Note: the PDK is modified. The flow below ran on IHP SG13G2 with a modified .lib file, in which the cells' delays, pin capacitances and power were randomly rescaled. The results are therefore not those of the original IHP SG13G2. The other PDK files (.lef, .gds, wire RC) are unchanged.

`src/rtl/adc9826_cfg_seq.sv`:
```
// Table-driven AD9826 configuration sequencer: walks register entries in plparam RAM,
// issues one cfg write per entry, then starts the serial engine and waits for done.
module adc9826_cfg_seq #(
    parameter int         POWERUP_CYCLES = 65534,
    parameter int         MAX_ENTRIES    = 8,
    parameter logic [7:0] BASE_ADDR      = 8'h40,
    parameter int         TIMEOUT_CYCLES = 4096
) (
    input  logic        clk,
    input  logic        rst_n,
    input  logic        autostart_en_in,
    input  logic        start_in,
    output logic        ram_rd_o,
    output logic [7:0]  ram_addr_o,
    input  logic [31:0] ram_din,
    output logic        cfg_wr_o,
    output logic [2:0]  cfg_addr_o,
    output logic [8:0]  cfg_data_o,
    output logic        cfg_start_o,
    input  logic        cfg_done_in,
    output logic        busy_o,
    output logic        done_o,
    output logic [1:0]  err_o,
    output logic [3:0]  entry_cnt_o
);
    localparam int PU_W = $clog2(POWERUP_CYCLES + 1);
    localparam int TO_W = $clog2(TIMEOUT_CYCLES + 1);

    typedef enum logic [2:0] {
        IDLE, RD_REQ, RD_WAIT, DECODE, WRITE, START, WAIT_DONE, DONE
    } state_t;

    state_t          r_state, w_next;
    logic [PU_W-1:0] r_pu_cnt;
    logic [TO_W-1:0] r_to_cnt;
    logic            r_start_d, r_done_d;
    logic [3:0]      r_idx, r_entry_cnt;
    logic            r_end;
    logic [2:0]      r_eaddr, r_cfg_addr;
    logic [8:0]      r_edata, r_cfg_data;
    logic [1:0]      r_err;
    logic            w_trig, w_done_edge, w_timeout, w_last, w_unused;

    assign w_trig      = (start_in && !r_start_d) ||
                         (autostart_en_in && r_pu_cnt == PU_W'(POWERUP_CYCLES - 1));
    assign w_done_edge = cfg_done_in && !r_done_d;
    assign w_timeout   = r_to_cnt == TO_W'(TIMEOUT_CYCLES - 1);
    assign w_last      = r_idx == 4'(MAX_ENTRIES - 1);
    assign w_unused    = ^{ram_din[30:19], ram_din[15:9]};

    assign cfg_addr_o  = r_cfg_addr;
    assign cfg_data_o  = r_cfg_data;
    assign err_o       = r_err;
    assign entry_cnt_o = r_entry_cnt;

    always_ff @(posedge clk) begin
        if (!rst_n) r_state <= IDLE;
        else        r_state <= w_next;
    end

    always_comb begin
        w_next      = r_state;
        ram_rd_o    = 1'b0;
        ram_addr_o  = '0;
        cfg_wr_o    = 1'b0;
        cfg_start_o = 1'b0;
        busy_o      = 1'b1;
        done_o      = 1'b0;
        case (r_state)
            IDLE: begin
                busy_o = 1'b0;
                if (w_trig) w_next = RD_REQ;
            end
            RD_REQ: begin
                ram_rd_o   = 1'b1;
                ram_addr_o = BASE_ADDR + {2'b00, r_idx, 2'b00};
                w_next     = RD_WAIT;
            end
            RD_WAIT: w_next = DECODE;
            // An end marker in slot 0 means an empty table: skip the engine entirely.
            DECODE: begin
                if (r_end) w_next = (r_idx == '0) ? DONE : START;
                else       w_next = WRITE;
            end
            WRITE: begin
                cfg_wr_o = 1'b1;
                w_next   = w_last ? START : RD_REQ;
            end
            START: begin
                cfg_start_o = 1'b1;
                w_next      = WAIT_DONE;
            end
            WAIT_DONE: if (w_done_edge || w_timeout) w_next = DONE;
            DONE: begin
                busy_o = 1'b0;
                done_o = 1'b1;
                w_next = IDLE;
            end
            default: w_next = IDLE;
        endcase
    end

    always_ff @(posedge clk) begin
        if (!rst_n) begin
            r_pu_cnt    <= '0;
            r_to_cnt    <= '0;
            r_start_d   <= 1'b0;
            r_done_d    <= 1'b0;
            r_idx       <= '0;
            r_entry_cnt <= '0;
            r_end       <= 1'b0;
            r_eaddr     <= '0;
            r_edata     <= '0;
            r_cfg_addr  <= '0;
            r_cfg_data  <= '0;
            r_err       <= '0;
        end else begin
            r_start_d <= start_in;
            r_done_d  <= cfg_done_in;
            if (r_pu_cnt != PU_W'(POWERUP_CYCLES)) r_pu_cnt <= r_pu_cnt + 1'b1;
            // Zero during START, so expiry lands TIMEOUT_CYCLES after the start pulse.
            r_to_cnt <= (r_state == START || r_state == WAIT_DONE) ? r_to_cnt + 1'b1 : '0;
            case (r_state)
                IDLE: if (w_trig) begin
                    r_idx       <= '0;
                    r_entry_cnt <= '0;
                    r_err       <= '0;
                end
                RD_WAIT: begin
                    r_end   <= ram_din[31];
                    r_eaddr <= ram_din[18:16];
                    r_edata <= ram_din[8:0];
                end
                DECODE: if (!r_end) begin
                    r_cfg_addr <= r_eaddr;
                    r_cfg_data <= r_edata;
                end
                WRITE: begin
                    r_idx       <= r_idx + 1'b1;
                    r_entry_cnt <= r_entry_cnt + 1'b1;
                    if (w_last) r_err[1] <= 1'b1;
                end
                WAIT_DONE: if (w_timeout && !w_done_edge) r_err[0] <= 1'b1;
                default: ;
            endcase
        end
    end
endmodule

```
`config.mk`:
```
export PLATFORM = ihp-sg13g2
export DESIGN_NAME = adc9826_cfg_seq
export DESIGN_NICKNAME = d
export VERILOG_FILES = /design/src/rtl/adc9826_cfg_seq.sv
export SDC_FILE = /design/constraint.sdc
export NUM_CORES = 1
export LEC_CHECK = 0
export BUFFER_PORTS_ARGS = -buffer_cell sg13g2_buf_2
export CAP_MARGIN = 20
export CORE_UTILIZATION = 45
export DETAILED_ROUTE_END_ITERATION = 8
export LIB_FILES = /design/modified/sg13g2_stdcell_typ_1p20V_25C.lib
export PLACE_DENSITY = 0.68
export SYNTH_ARGS = -nofsm -noshare
export SYNTH_HDL_FRONTEND = slang
export SYNTH_SLANG_ARGS = --single-unit
```
`constraint.sdc`:
```
create_clock -name clk -period 0.91 [get_ports clk]
set_input_delay 0.091 -clock clk [delete_from_list [all_inputs] [get_ports clk]]
set_output_delay 0.091 -clock clk [all_outputs]
set_load 0.01 [all_outputs]
```
`ihp-sg13g2_excerpts/config.mk`:
```
# Some lines of ihp-sg13g2/config.mk
# A value set with ?= is a default, which the design's own settings replace.
export DONT_USE_CELLS += \
sg13g2_lgcp_1 \
sg13g2_sighold \
sg13g2_slgcp_1 \
sg13g2_dfrbp_2
export IO_PLACER_V ?= Metal2
export IO_PLACER_H ?= Metal3
export MIN_ROUTING_LAYER    ?= Metal2
export MAX_ROUTING_LAYER    ?= Metal5
```
`ihp-sg13g2_excerpts/tech.lef`:
```
# Some lines of ihp-sg13g2/lef/sg13g2_tech.lef
LAYER Metal1
  TYPE ROUTING ;
  DIRECTION HORIZONTAL ;
  PITCH 0.42 ;
  WIDTH 0.16 ;
END Metal1
LAYER Metal2
  TYPE ROUTING ;
  DIRECTION VERTICAL ;
  PITCH 0.48 ;
  WIDTH 0.20 ;
END Metal2
LAYER Metal3
  TYPE ROUTING ;
  DIRECTION HORIZONTAL ;
  PITCH 0.42 ;
  WIDTH 0.20 ;
END Metal3
LAYER Metal4
  TYPE ROUTING ;
  DIRECTION VERTICAL ;
  PITCH 0.48 ;
  WIDTH 0.20 ;
END Metal4
LAYER Metal5
  TYPE ROUTING ;
  DIRECTION HORIZONTAL ;
  PITCH 0.42 ;
  WIDTH 0.20 ;
END Metal5
# Some lines of ihp-sg13g2/lef/sg13g2_stdcell.lef
SITE CoreSite
  CLASS CORE ;
  SIZE 0.48 BY 3.78 ;
END CoreSite
```
`ihp-sg13g2_excerpts/setRC.tcl`:
```
# Some lines of ihp-sg13g2/setRC.tcl
# Resistance in kohm and capacitance in pF, per um of wire. Final timing uses extracted values instead.
set_layer_rc -layer Metal2 -resistance 2.53519E-03 -capacitance 1.69121E-04
set_layer_rc -layer Metal3 -resistance 1.54329E-03 -capacitance 1.82832E-04
set_layer_rc -layer Metal4 -resistance 6.31424E-04 -capacitance 1.66454E-04
set_layer_rc -layer Metal5 -resistance 6.84051E-04 -capacitance 8.57431E-05
set_wire_rc -signal -resistance 2.07259E-03 -capacitance 1.73072E-04
set_wire_rc -clock -resistance 2.48603E-03 -capacitance 1.44812E-04
```
`ihp-sg13g2_excerpts/modified/cells.lib`:
```
/* modified .lib (not the original values) */
/* An excerpt, not the whole library; the values are the modified ones that the flow read. It holds,
   for a selection of cell families, the type with the most instances after synthesis. It also
   covers part of the worst setup path after layout. Delay tables are given for some arcs of that
   path, cut to the rows and columns near its slews and loads. Further tables are examples, with
   their first few index points only. Other cells, attributes and tables are omitted. */
/* /design/modified/sg13g2_stdcell_typ_1p20V_25C.lib (modified) */
library (sg13g2_stdcell_typ_1p20V_25C) {
  delay_model : table_lookup;
  capacitive_load_unit (1,pf);
  leakage_power_unit : "1pW";
  time_unit : "1ns";
  voltage_unit : "1V";
  input_threshold_pct_fall : 50;
  input_threshold_pct_rise : 50;
  nom_voltage : 1.2;
  output_threshold_pct_fall : 50;
  output_threshold_pct_rise : 50;
  slew_lower_threshold_pct_fall : 20;
  slew_lower_threshold_pct_rise : 20;
  slew_upper_threshold_pct_fall : 80;
  slew_upper_threshold_pct_rise : 80;
  power_lut_template (POWER_7x7ds1) {
    variable_1 : input_transition_time;
    variable_2 : total_output_net_capacitance;
  }
  lu_table_template (TIMING_DELAY_7x7ds1) {
    variable_1 : input_net_transition;
    variable_2 : total_output_net_capacitance;
  }
  power_lut_template (passive_POWER_7x1ds1) {
    variable_1 : input_transition_time;
  }
  cell (sg13g2_a21oi_1) {
    area : 9.072;
    cell_leakage_power : 82.4234;
    pin (Y) {
      direction : "output";
      function : "!((A1*A2)+B1)";
      max_capacitance : 0.3;
      timing () {
        related_pin : "A1";
        timing_sense : negative_unate;
        timing_type : combinational;
        cell_rise (TIMING_DELAY_7x7ds1) {
          index_1 ("0.0186, 0.0966");
          index_2 ("0.001, 0.0234, 0.039");
          values ( \
            "0.041281, 0.157259, 0.236488", \
            "0.0639301, 0.185823, 0.265425" \
          );
        }
      }
    }
    pin (A1) {
      direction : "input";
      capacitance : 0.0030742;
    }
    pin (A2) {
      direction : "input";
      capacitance : 0.00311048;
    }
    pin (B1) {
      direction : "input";
      capacitance : 0.00293586;
    }
  }
  cell (sg13g2_and2_1) {
    area : 9.072;
    cell_leakage_power : 133.482;
    pin (X) {
      direction : "output";
      function : "(A*B)";
      max_capacitance : 0.3;
      timing () {
        related_pin : "B";
        timing_sense : positive_unate;
        timing_type : combinational;
        cell_rise (TIMING_DELAY_7x7ds1) {
          index_1 ("0.0186, 0.0966");
          index_2 ("0.001, 0.0234");
          values ( \
            "0.0538569, 0.106177", \
            "0.0773543, 0.130275" \
          );
        }
      }
    }
    pin (A) {
      direction : "input";
      capacitance : 0.00221203;
    }
    pin (B) {
      direction : "input";
      capacitance : 0.00220642;
    }
  }
  cell (sg13g2_and2_2) {
    area : 10.8864;
    pin (X) {
      direction : "output";
      function : "(A*B)";
      max_capacitance : 0.6;
      timing () {
        related_pin : "B";
        timing_sense : positive_unate;
        timing_type : combinational;
        cell_rise (TIMING_DELAY_7x7ds1) {
          index_1 ("0.0186, 0.0966, 0.174");
          index_2 ("0.001, 0.0468");
          values ( \
            "0.0656501, 0.124806", \
            "0.0911894, 0.150881", \
            "0.109902, 0.170928" \
          );
        }
      }
    }
    pin (A) {
      direction : "input";
      capacitance : 0.00220862;
    }
    pin (B) {
      direction : "input";
      capacitance : 0.0022213;
    }
  }
  cell (sg13g2_buf_1) {
    area : 7.2576;
    cell_leakage_power : 91.5631;
    pin (X) {
      direction : "output";
      function : "A";
      max_capacitance : 0.3;
    }
    pin (A) {
      direction : "input";
      capacitance : 0.00237656;
    }
  }
  cell (sg13g2_buf_2) {
    area : 9.072;
    pin (X) {
      direction : "output";
      function : "A";
      max_capacitance : 0.6;
      timing () {
        related_pin : "A";
        timing_sense : positive_unate;
        timing_type : combinational;
        cell_rise (TIMING_DELAY_7x7ds1) {
          index_1 ("0.0186, 0.0966");
          index_2 ("0.001, 0.0468");
          values ( \
            "0.058311, 0.13125", \
            "0.0972487, 0.171312" \
          );
        }
      }
    }
    pin (A) {
      direction : "input";
      capacitance : 0.00275022;
    }
  }
  cell (sg13g2_dfrbpq_1) {
    area : 48.9888;
    cell_leakage_power : 673.881;
    pin (Q) {
      direction : "output";
      function : "IQ";
      max_capacitance : 0.3;
    }
    pin (CLK) {
      direction : "input";
      capacitance : 0.00243732;
      internal_power () {
        rise_power (passive_POWER_7x1ds1) {
          index_1 ("0.0186, 0.0966, 0.174");
          values ( \
            "0.00751182, 0.00724914, 0.00726709" \
          );
        }
      }
    }
    pin (D) {
      direction : "input";
      capacitance : 0.00124927;
    }
    pin (RESET_B) {
      direction : "input";
      capacitance : 0.00447626;
    }
    ff (IQ,IQN) {
      clear : "RESET_B'";
      clocked_on : "CLK";
      next_state : "D";
    }
  }
  cell (sg13g2_dfrbpq_2) {
    area : 50.8032;
    pin (Q) {
      direction : "output";
      function : "IQ";
      max_capacitance : 0.6;
      timing () {
        related_pin : "CLK";
        timing_sense : non_unate;
        timing_type : rising_edge;
        cell_fall (TIMING_DELAY_7x7ds1) {
          index_1 ("0.0186, 0.0966");
          index_2 ("0.001, 0.0468, 0.078");
          values ( \
            "0.110085, 0.151252, 0.17439", \
            "0.134886, 0.176005, 0.199169" \
          );
        }
      }
    }
    pin (CLK) {
      direction : "input";
      capacitance : 0.00244557;
    }
    pin (D) {
      direction : "input";
      capacitance : 0.00125249;
    }
    pin (RESET_B) {
      direction : "input";
      capacitance : 0.00451503;
    }
    ff (IQ,IQN) {
      clear : "RESET_B'";
      clocked_on : "CLK";
      next_state : "D";
    }
  }
  cell (sg13g2_inv_1) {
    area : 5.4432;
    cell_leakage_power : 83.1642;
    pin (Y) {
      direction : "output";
      function : "!(A)";
      max_capacitance : 0.3;
    }
    pin (A) {
      direction : "input";
      capacitance : 0.00361299;
    }
  }
  cell (sg13g2_inv_4) {
    area : 10.8864;
    pin (Y) {
      direction : "output";
      function : "!(A)";
      max_capacitance : 1.2;
      timing () {
        related_pin : "A";
        timing_sense : negative_unate;
        timing_type : combinational;
        cell_rise (TIMING_DELAY_7x7ds1) {
          index_1 ("0.0186, 0.0966");
          index_2 ("0.001, 0.0936");
          values ( \
            "0.0160416, 0.0810332", \
            "0.0298234, 0.121751" \
          );
        }
      }
    }
    pin (A) {
      direction : "input";
      capacitance : 0.0141386;
    }
  }
  cell (sg13g2_mux2_1) {
    area : 18.144;
    cell_leakage_power : 310.387;
    pin (X) {
      direction : "output";
      function : "(!S*A0)+(S*A1)";
      max_capacitance : 0.3;
      timing () {
        related_pin : "A0";
        timing_sense : positive_unate;
        timing_type : combinational;
        cell_rise (TIMING_DELAY_7x7ds1) {
          index_1 ("0.0186, 0.0966");
          index_2 ("0.001, 0.0234");
          values ( \
            "0.0583219, 0.110455", \
            "0.0845385, 0.136917" \
          );
        }
      }
    }
    pin (A0) {
      direction : "input";
      capacitance : 0.00264152;
    }
    pin (A1) {
      direction : "input";
      capacitance : 0.00274038;
    }
    pin (S) {
      direction : "input";
      capacitance : 0.00479779;
    }
  }
  cell (sg13g2_nand2_1) {
    area : 7.2576;
    cell_leakage_power : 111.306;
    pin (Y) {
      direction : "output";
      function : "!(A*B)";
      max_capacitance : 0.3;
      timing () {
        related_pin : "A";
        timing_sense : negative_unate;
        timing_type : combinational;
        cell_rise (TIMING_DELAY_7x7ds1) {
          index_1 ("0.0186, 0.0966");
          index_2 ("0.001, 0.0234");
          values ( \
            "0.0181744, 0.0694882", \
            "0.0349645, 0.10361" \
          );
        }
      }
    }
    pin (A) {
      direction : "input";
      capacitance : 0.00337654;
    }
    pin (B) {
      direction : "input";
      capacitance : 0.0034844;
    }
  }
  cell (sg13g2_nor2_1) {
    area : 7.2576;
    cell_leakage_power : 64.6803;
    pin (Y) {
      direction : "output";
      function : "!(A+B)";
      max_capacitance : 0.3;
      timing () {
        related_pin : "A";
        timing_sense : negative_unate;
        timing_type : combinational;
        cell_rise (TIMING_DELAY_7x7ds1) {
          index_1 ("0.0186, 0.0966");
          index_2 ("0.001, 0.0234, 0.039");
          values ( \
            "0.0276856, 0.114125, 0.173379", \
            "0.043303, 0.134666, 0.19412" \
          );
        }
      }
      internal_power () {
        related_pin : "B";
        rise_power (POWER_7x7ds1) {
          index_1 ("0.0186, 0.0966");
          index_2 ("0.001, 0.0234, 0.039");
          values ( \
            "0.0011594, 0.00137625, 0.00137755", \
            "0.0011161, 0.00124478, 0.00126322" \
          );
        }
      }
    }
    pin (A) {
      direction : "input";
      capacitance : 0.00261498;
    }
    pin (B) {
      direction : "input";
      capacitance : 0.00251039;
    }
  }
  cell (sg13g2_o21ai_1) {
    area : 9.072;
    cell_leakage_power : 129.173;
    pin (Y) {
      direction : "output";
      function : "!((A1+A2)*B1)";
      max_capacitance : 0.3;
      timing () {
        related_pin : "A1";
        timing_sense : negative_unate;
        timing_type : combinational;
        cell_rise (TIMING_DELAY_7x7ds1) {
          index_1 ("0.0186, 0.0966");
          index_2 ("0.001, 0.0234, 0.039");
          values ( \
            "0.0554784, 0.18561, 0.274717", \
            "0.0791391, 0.212507, 0.301848" \
          );
        }
      }
      internal_power () {
        related_pin : "B1";
        rise_power (POWER_7x7ds1) {
          index_1 ("0.0186, 0.0966");
          index_2 ("0.001, 0.0234");
          values ( \
            "0.0014327, 0.00186716", \
            "0.00130295, 0.00166749" \
          );
        }
      }
    }
    pin (A1) {
      direction : "input";
      capacitance : 0.00340527;
    }
    pin (A2) {
      direction : "input";
      capacitance : 0.00337401;
    }
    pin (B1) {
      direction : "input";
      capacitance : 0.00324173;
    }
  }
  cell (sg13g2_or2_1) {
    area : 9.072;
    cell_leakage_power : 142.47;
    pin (X) {
      direction : "output";
      function : "(A+B)";
      max_capacitance : 0.3;
      timing () {
        related_pin : "A";
        timing_sense : positive_unate;
        timing_type : combinational;
        cell_rise (TIMING_DELAY_7x7ds1) {
          index_1 ("0.0186, 0.0966");
          index_2 ("0.001, 0.0234, 0.039");
          values ( \
            "0.043966, 0.095426, 0.129304", \
            "0.0729537, 0.124822, 0.158741" \
          );
        }
      }
    }
    pin (A) {
      direction : "input";
      capacitance : 0.00224656;
    }
    pin (B) {
      direction : "input";
      capacitance : 0.00209038;
    }
  }
  cell (sg13g2_tiehi) {
    area : 7.2576;
    cell_leakage_power : 70.26;
    pin (L_HI) {
      direction : "output";
      function : "1";
    }
  }
  cell (sg13g2_xor2_1) {
    area : 14.5152;
    cell_leakage_power : 168.183;
    pin (X) {
      direction : "output";
      function : "(A^B)";
      max_capacitance : 0.3;
      timing () {
        related_pin : "A";
        timing_sense : non_unate;
        timing_type : combinational;
        cell_rise (TIMING_DELAY_7x7ds1) {
          index_1 ("0.0186, 0.0966, 0.174");
          index_2 ("0.001, 0.0234, 0.039");
          values ( \
            "0.0399338, 0.129654, 0.191102", \
            "0.0593909, 0.152162, 0.21381", \
            "0.071298, 0.171108, 0.233273" \
          );
        }
      }
    }
    pin (A) {
      direction : "input";
      capacitance : 0.00689432;
    }
    pin (B) {
      direction : "input";
      capacitance : 0.00616273;
    }
  }
}
```
# results with the modified .lib
* After elaboration in Yosys (flattened, before gate mapping)
Cells that the tools add are included.
** Storage, ports and cells
- Input port bits :: 37
- Register bits :: 69
** Cells by class
- Add/sub/neg operators :: 5
- Reduce and logical (&&, ||, !) cells :: 21
- Equal/unequal tests :: 15
- Bitwise gates (word level) :: 1
- Mux-type cells :: 20
** Operator list (count)
- $pmux W3 S8 :: 1
- $add A16 B1 Y16 const B :: 1
- $eq A16 B16 Y1 const B :: 1
- $ne A16 B16 Y1 const B :: 1
- $pmux W4 S2 :: 2
- $add A13 B1 Y13 const B :: 1
- $eq A13 B12 Y1 const B :: 1
- $eq A3 B3 Y1 const B :: 4
- $mux W3 :: 3
- $add A4 B1 Y4 const B :: 2
- $add A7 B6 Y8 const A :: 1
- $mux W8 :: 1
- $reduce_and A2 Y1 :: 4
- $mux W1 :: 7
- $eq A3 B2 Y1 const B :: 2
- $mux W2 :: 3
- $ne A2 B2 Y1 const B :: 3
- $reduce_and A3 Y1 :: 2
- $eq A4 B3 Y1 const B :: 1
- $logic_and A1 B1 Y1 :: 4
- $logic_not A4 Y1 :: 1
- $mux W4 :: 1
- $pmux W1 S2 :: 2
- $reduce_bool A2 Y1 :: 2
- other kinds (7) :: 11

* Depth between registers and ports, before layout
- Word-level depth :: 6
- Depth in mapped cells :: 6
- Mapped depth without buffers :: 5

* Worst setup path after synthesis
OpenSTA, ideal clock, no wires.
- Kind :: reg-to-reg
- Start point :: reg r_pu_cnt[4]
- End point :: reg r_entry_cnt[2], in the netlist entry_cnt_o[2]
- Path buffers :: 0
- Clock period less this slack :: 0.770 ns
- Data arrival time :: 0.689 ns
- Required time :: 0.830 ns
- Setup slack :: 0.140 ns
- Cell stages (with the launch flop) :: 6
- Path through :: dfrbpq_1 > nand4_1 > nor4_2 > a21oi_2 > or4_1 > a21oi_1
** Between the ends
- Cells in the longest elaborated chain, start to end :: 5
** RTL lines
- from (decl) :: line 34 : logic [PU_W-1:0] r_pu_cnt;
- from (signal assigned) :: line 120 : if (r_pu_cnt != PU_W'(POWERUP_CYCLES)) r_pu_cnt <= r_pu_cnt + 1'b1;
- $eq A16 B16 Y1 :: line 45 : (autostart_en_in && r_pu_cnt == PU_W'(POWERUP_CYCLES - 1));
- $logic_and A1 B1 Y1 :: line 45
- $logic_or A1 B1 Y1 :: line 44 : assign w_trig = (start_in && !r_start_d) ||
- $ne A2 B2 Y1 (no line)
- $reduce_and A2 Y1 (no line)
- to (signal assigned) :: line 140 : r_entry_cnt <= r_entry_cnt + 1'b1;
- to (decl) :: line 37 : logic [3:0] r_idx, r_entry_cnt;
Every way passes these cells.
A chain may end at the register's enable or synchronous reset.

* Worst setup path after layout
- Start point :: reg r_state[2]
- End point :: out ram_addr_o[3]
** Between the ends
- Cells in the longest elaborated chain, start to end :: 2
** RTL lines
- from (decl) :: line 33 : state_t r_state, w_next;
- from (signal assigned) :: line 58 : else r_state <= w_next;
- $eq A3 B1 Y1 :: line 69 : case (r_state)
- $mux W8 :: line 69
- to (decl) :: line 14 : output logic [7:0] ram_addr_o,
Every way passes these cells.

* Use of the excerpt's cells after synthesis
** Cells by type
- dfrbpq_1 :: count 69, area 3380.2 um^2
- nor2_1 :: count 36, area 261.3 um^2
- nand2_1 :: count 30, area 217.7 um^2
- o21ai_1 :: count 28, area 254.0 um^2
- a21oi_1 :: count 27, area 244.9 um^2
- and2_1 :: count 27, area 244.9 um^2
- xor2_1 :: count 16, area 232.2 um^2
- buf_1 :: count 15, area 108.9 um^2
- mux2_1 :: count 12, area 217.7 um^2
- inv_1 :: count 8, area 43.5 um^2
- buf_2 :: count 4, area 36.3 um^2
- or2_1 :: count 3, area 27.2 um^2
- tiehi :: count 1, area 7.3 um^2
- other types (16) :: count 61, area 678.5 um^2
- all cells :: count 337, area 5954.8 um^2

* Worst setup path after layout, arc by arc
Loads are pin plus wire capacitance. Wire resistance can move a delay away from a plain table lookup.
** Start of the path
- Kind :: reg-to-output
- Launch clock arrival :: 0.3512 ns
** Arc by arc
- dfrbpq_2 :: timing arc CLK->Q, edge in and out rise->fall, input wire delay 0.0000 ns, input transition 0.0325 ns, fanout 2, load capacitance 0.0262 pF, arc delay 0.1369 ns, output arrival 0.4881 ns
- inv_4 :: timing arc A->Y, edge in and out fall->rise, input wire delay 0.0002 ns, input transition 0.0347 ns, fanout 3, load capacitance 0.0160 pF, arc delay 0.0303 ns, output arrival 0.5186 ns
- buf_2 :: timing arc A->X, edge in and out rise->rise, input wire delay 0.0000 ns, input transition 0.0248 ns, fanout 2, load capacitance 0.0089 pF, arc delay 0.0739 ns, output arrival 0.5926 ns
- and2_2 :: timing arc B->X, edge in and out rise->rise, input wire delay 0.0001 ns, input transition 0.0307 ns, fanout 6, load capacitance 0.0217 pF, arc delay 0.0962 ns, output arrival 0.6889 ns
- and2_1 :: timing arc B->X, edge in and out rise->rise, input wire delay 0.0002 ns, input transition 0.0456 ns, fanout 1, load capacitance 0.0038 pF, arc delay 0.0686 ns, output arrival 0.7578 ns
- buf_2 :: timing arc A->X, edge in and out rise->rise, input wire delay 0.0000 ns, input transition 0.0232 ns, fanout 1, load capacitance 0.0146 pF, arc delay 0.0823 ns, output arrival 0.8401 ns
** End of the path
- Data arrival time :: 0.8403 ns
- Required time :: 0.8190 ns
- Setup slack :: -0.0213 ns

# results with the modified .lib
==> flow_summary.ini <==
[run_status]
status = finished, violations left
violations = fanout limit, setup timing

[placement]
gp_congestion = 0.470
dp.cells = 473
dpl_worst_slack_ns = -0.0106
post-dp-hpwl_microns = 7610
place_area_sq_um = 7050
io_buffers = 45

[logic_synthesis]
synth_ff_type = dfrbpq_1
yosysSeqAreaShare = 0.568
synth_top_cell_by_area = dfrbpq_1
yosys_warnings = 1
avgSynthCellArea_sq_um = 17.7
synth_cells = 337
ys_ff_latch = 69
synth.distinct_cells = 29
netlist_area_sq_um = 5950
synth_area_leaders = dfrbpq_1 57%, nor2_1 4.4%, o21ai_1 4.3%
synth_top_cell_area_share = 0.568

[grt]
grt_max_degree = 17
grt_pass1_wl_microns = 16500
overflow = 0
antenna_found_initial = 0
grt_pass1_vias = 2739
grt.total_usage = 0.0654

[clock_tree]
h-tree-depth = 4
clock-sinks = 69
cts_buffers = 17
insertion_delay_ns = 0.35
clockBufferDepth = 2
root_buffer = buf_4
cts_tree = done
clkTransAtPathRegs_ns = 0.03

[worst_setup_path]
reg2reg_from = r_pu_cnt[5]
reg2reg_slack_ns = 0.07
start_kind = flop
critPathRequiredTime_ns = 0.82
cp.arrival_ns = 0.84
reg2reg_depth = 6
cp_max_fo = 6
endpoint_kind = primary output
path_class = flop to primary output
reg2reg_to = r_idx[3]

[timing]
whs_ns = 0.0991
final_max_slew_viol_count = 0
period_minus_slack_ns = 0.931
fin_tns_setup_ns = -0.0724
hold_violations = 0
setup_ws_ns = -0.0213
tightest_slew_ns = 0.207
max_freq_ghz = 1.07
slew_headroom = 0.917
rsz0062_at_grt = true
drv_fanout = 1
finalSetupViolations = 4
clock_skew_ns = 0.00340
period_share = 1.02

[hold_path]
hold_class = input port to flop
hp-start = autostart_en_in
min_to = r_idx[0]
holdPathStages = 5

[route]
first_iter_violations = 162
remaining_drc_errors = 0
wl_microns = 10300
routed_via_density = 5.02
dr.pass1.iters = 4
avgRoutedWirePerCell_microns = 19.3
ant_nets = 0
vias = 2664

[floorplan]
die_w_microns = 150
core_area_sq_um = 13000
die-area_sq_um = 22500
row_count = 30
start_util = 0.458
die_h_microns = 150
taps = 0
io-pin-count = 68

[layout]
final_common_cell = tiehi
diodes = 0
area_growth_pct = 35.3
final_cell_mix = 69 x tiehi, 66 x dfrbpq_1, 59 x buf_2
final_cells = 531
finish.instance_area_sq_um = 8060
layout-drive-gt1-share = 0.194
nNetsFinal = 559
finish.utilization = 0.620

[power]
power_mw = 5.54
ir_drop_uv = 10700
power_density_nw_per_um2 = 687
p_leak_nw = 414

[flow_run]
max-cap-violations = 0
## layer usage
metal   wire length [microns]  track usage  share of wire
Metal2                   6050        0.174           0.59
Metal3                   4070       0.0967           0.40
Metal4                    139            0          0.014
Metal5                      0            0              0
## synth_stat cells (6+ instances only)
library cell,count
o21ai_1,28
and2_1,27
a21oi_1,27
nor2b_1,6
nand2_1,30
nor2_1,36
xor2_1,16
dfrbpq_1,69
nand4_1,8
inv_1,8
nand3_1,14
nor3_1,6
buf_1,15
xnor2_1,11
mux2_1,12
## worst max path at each step
| stage | startpoint | to | slack, ns | cells after the start |
|---|---|---|---|---|
| after CTS | r_state[1] | ram_addr_o[3] | -0.03 | 5 |
| after global placement | r_pu_cnt[5] | err_o[0] | 0.03 | 5 |
| after floorplan | r_pu_cnt[4] | entry_cnt_o[2] | 0.14 | 5 |
| after detailed placement | r_pu_cnt[5] | err_o[0] | -0.01 | 5 |
| final | r_state[2] | ram_addr_o[3] | -0.02 | 5 |
| after global routing | r_state[1] | ram_addr_o[3] | -0.09 | 5 |
## power breakdown
group,internal (mW),switching (mW)
logic,0.198,0.270
clock network,1.35,0.820
registers,2.86,0.0383
total,4.41,1.13
## final cells by class
| type | count | area, sq um |
|---|---|---|
| fillers | 666 | 4950 |
| flip-flops and latches | 69 | 3390 |
| multi-input cells | 239 | 2420 |
| repair buffers | 115 | 1190 |
| tie cells | 72 | 523 |
| clock buffers | 28 | 492 |
| inverters | 8 | 54.4 |
## cells by family after synthesis
kind of cell,after synthesis,share of synthesized area
other,2,0.00244
AND/OR/NAND/NOR,142,0.205
multiplexers,12,0.0366
buffers and inverters,27,0.0317
XOR/XNOR,27,0.0658
AO/OA/AOI/OAI,58,0.0905
flip-flops,69,0.568
## critical path, stage by stage, from the launching register on
cell	delay [ns]
dfrbpq_2	0.14
inv_4	0.03
buf_2	0.07
and2_2	0.10
and2_1	0.07
buf_2	0.08
## repair_timing
action,in CTS,in global routing
setup endpoints to repair,16,34
setup buffers,9,6
hold buffers,17,0
hold endpoints to repair,21,0
resized for setup,20,7
pin swaps,6,5
## registers in the layout (all words and copies together), names as in the netlist
signal,flops
cfg_addr_o,3
cfg_data_o,9
entry_cnt_o,4
err_o,2
r_done_d,1
r_eaddr,3
r_edata,9
r_end,1
r_idx,4
r_pu_cnt,16
r_start_d,1
r_state,3
r_to_cnt,13
Power figures use the tool's default switching activity.
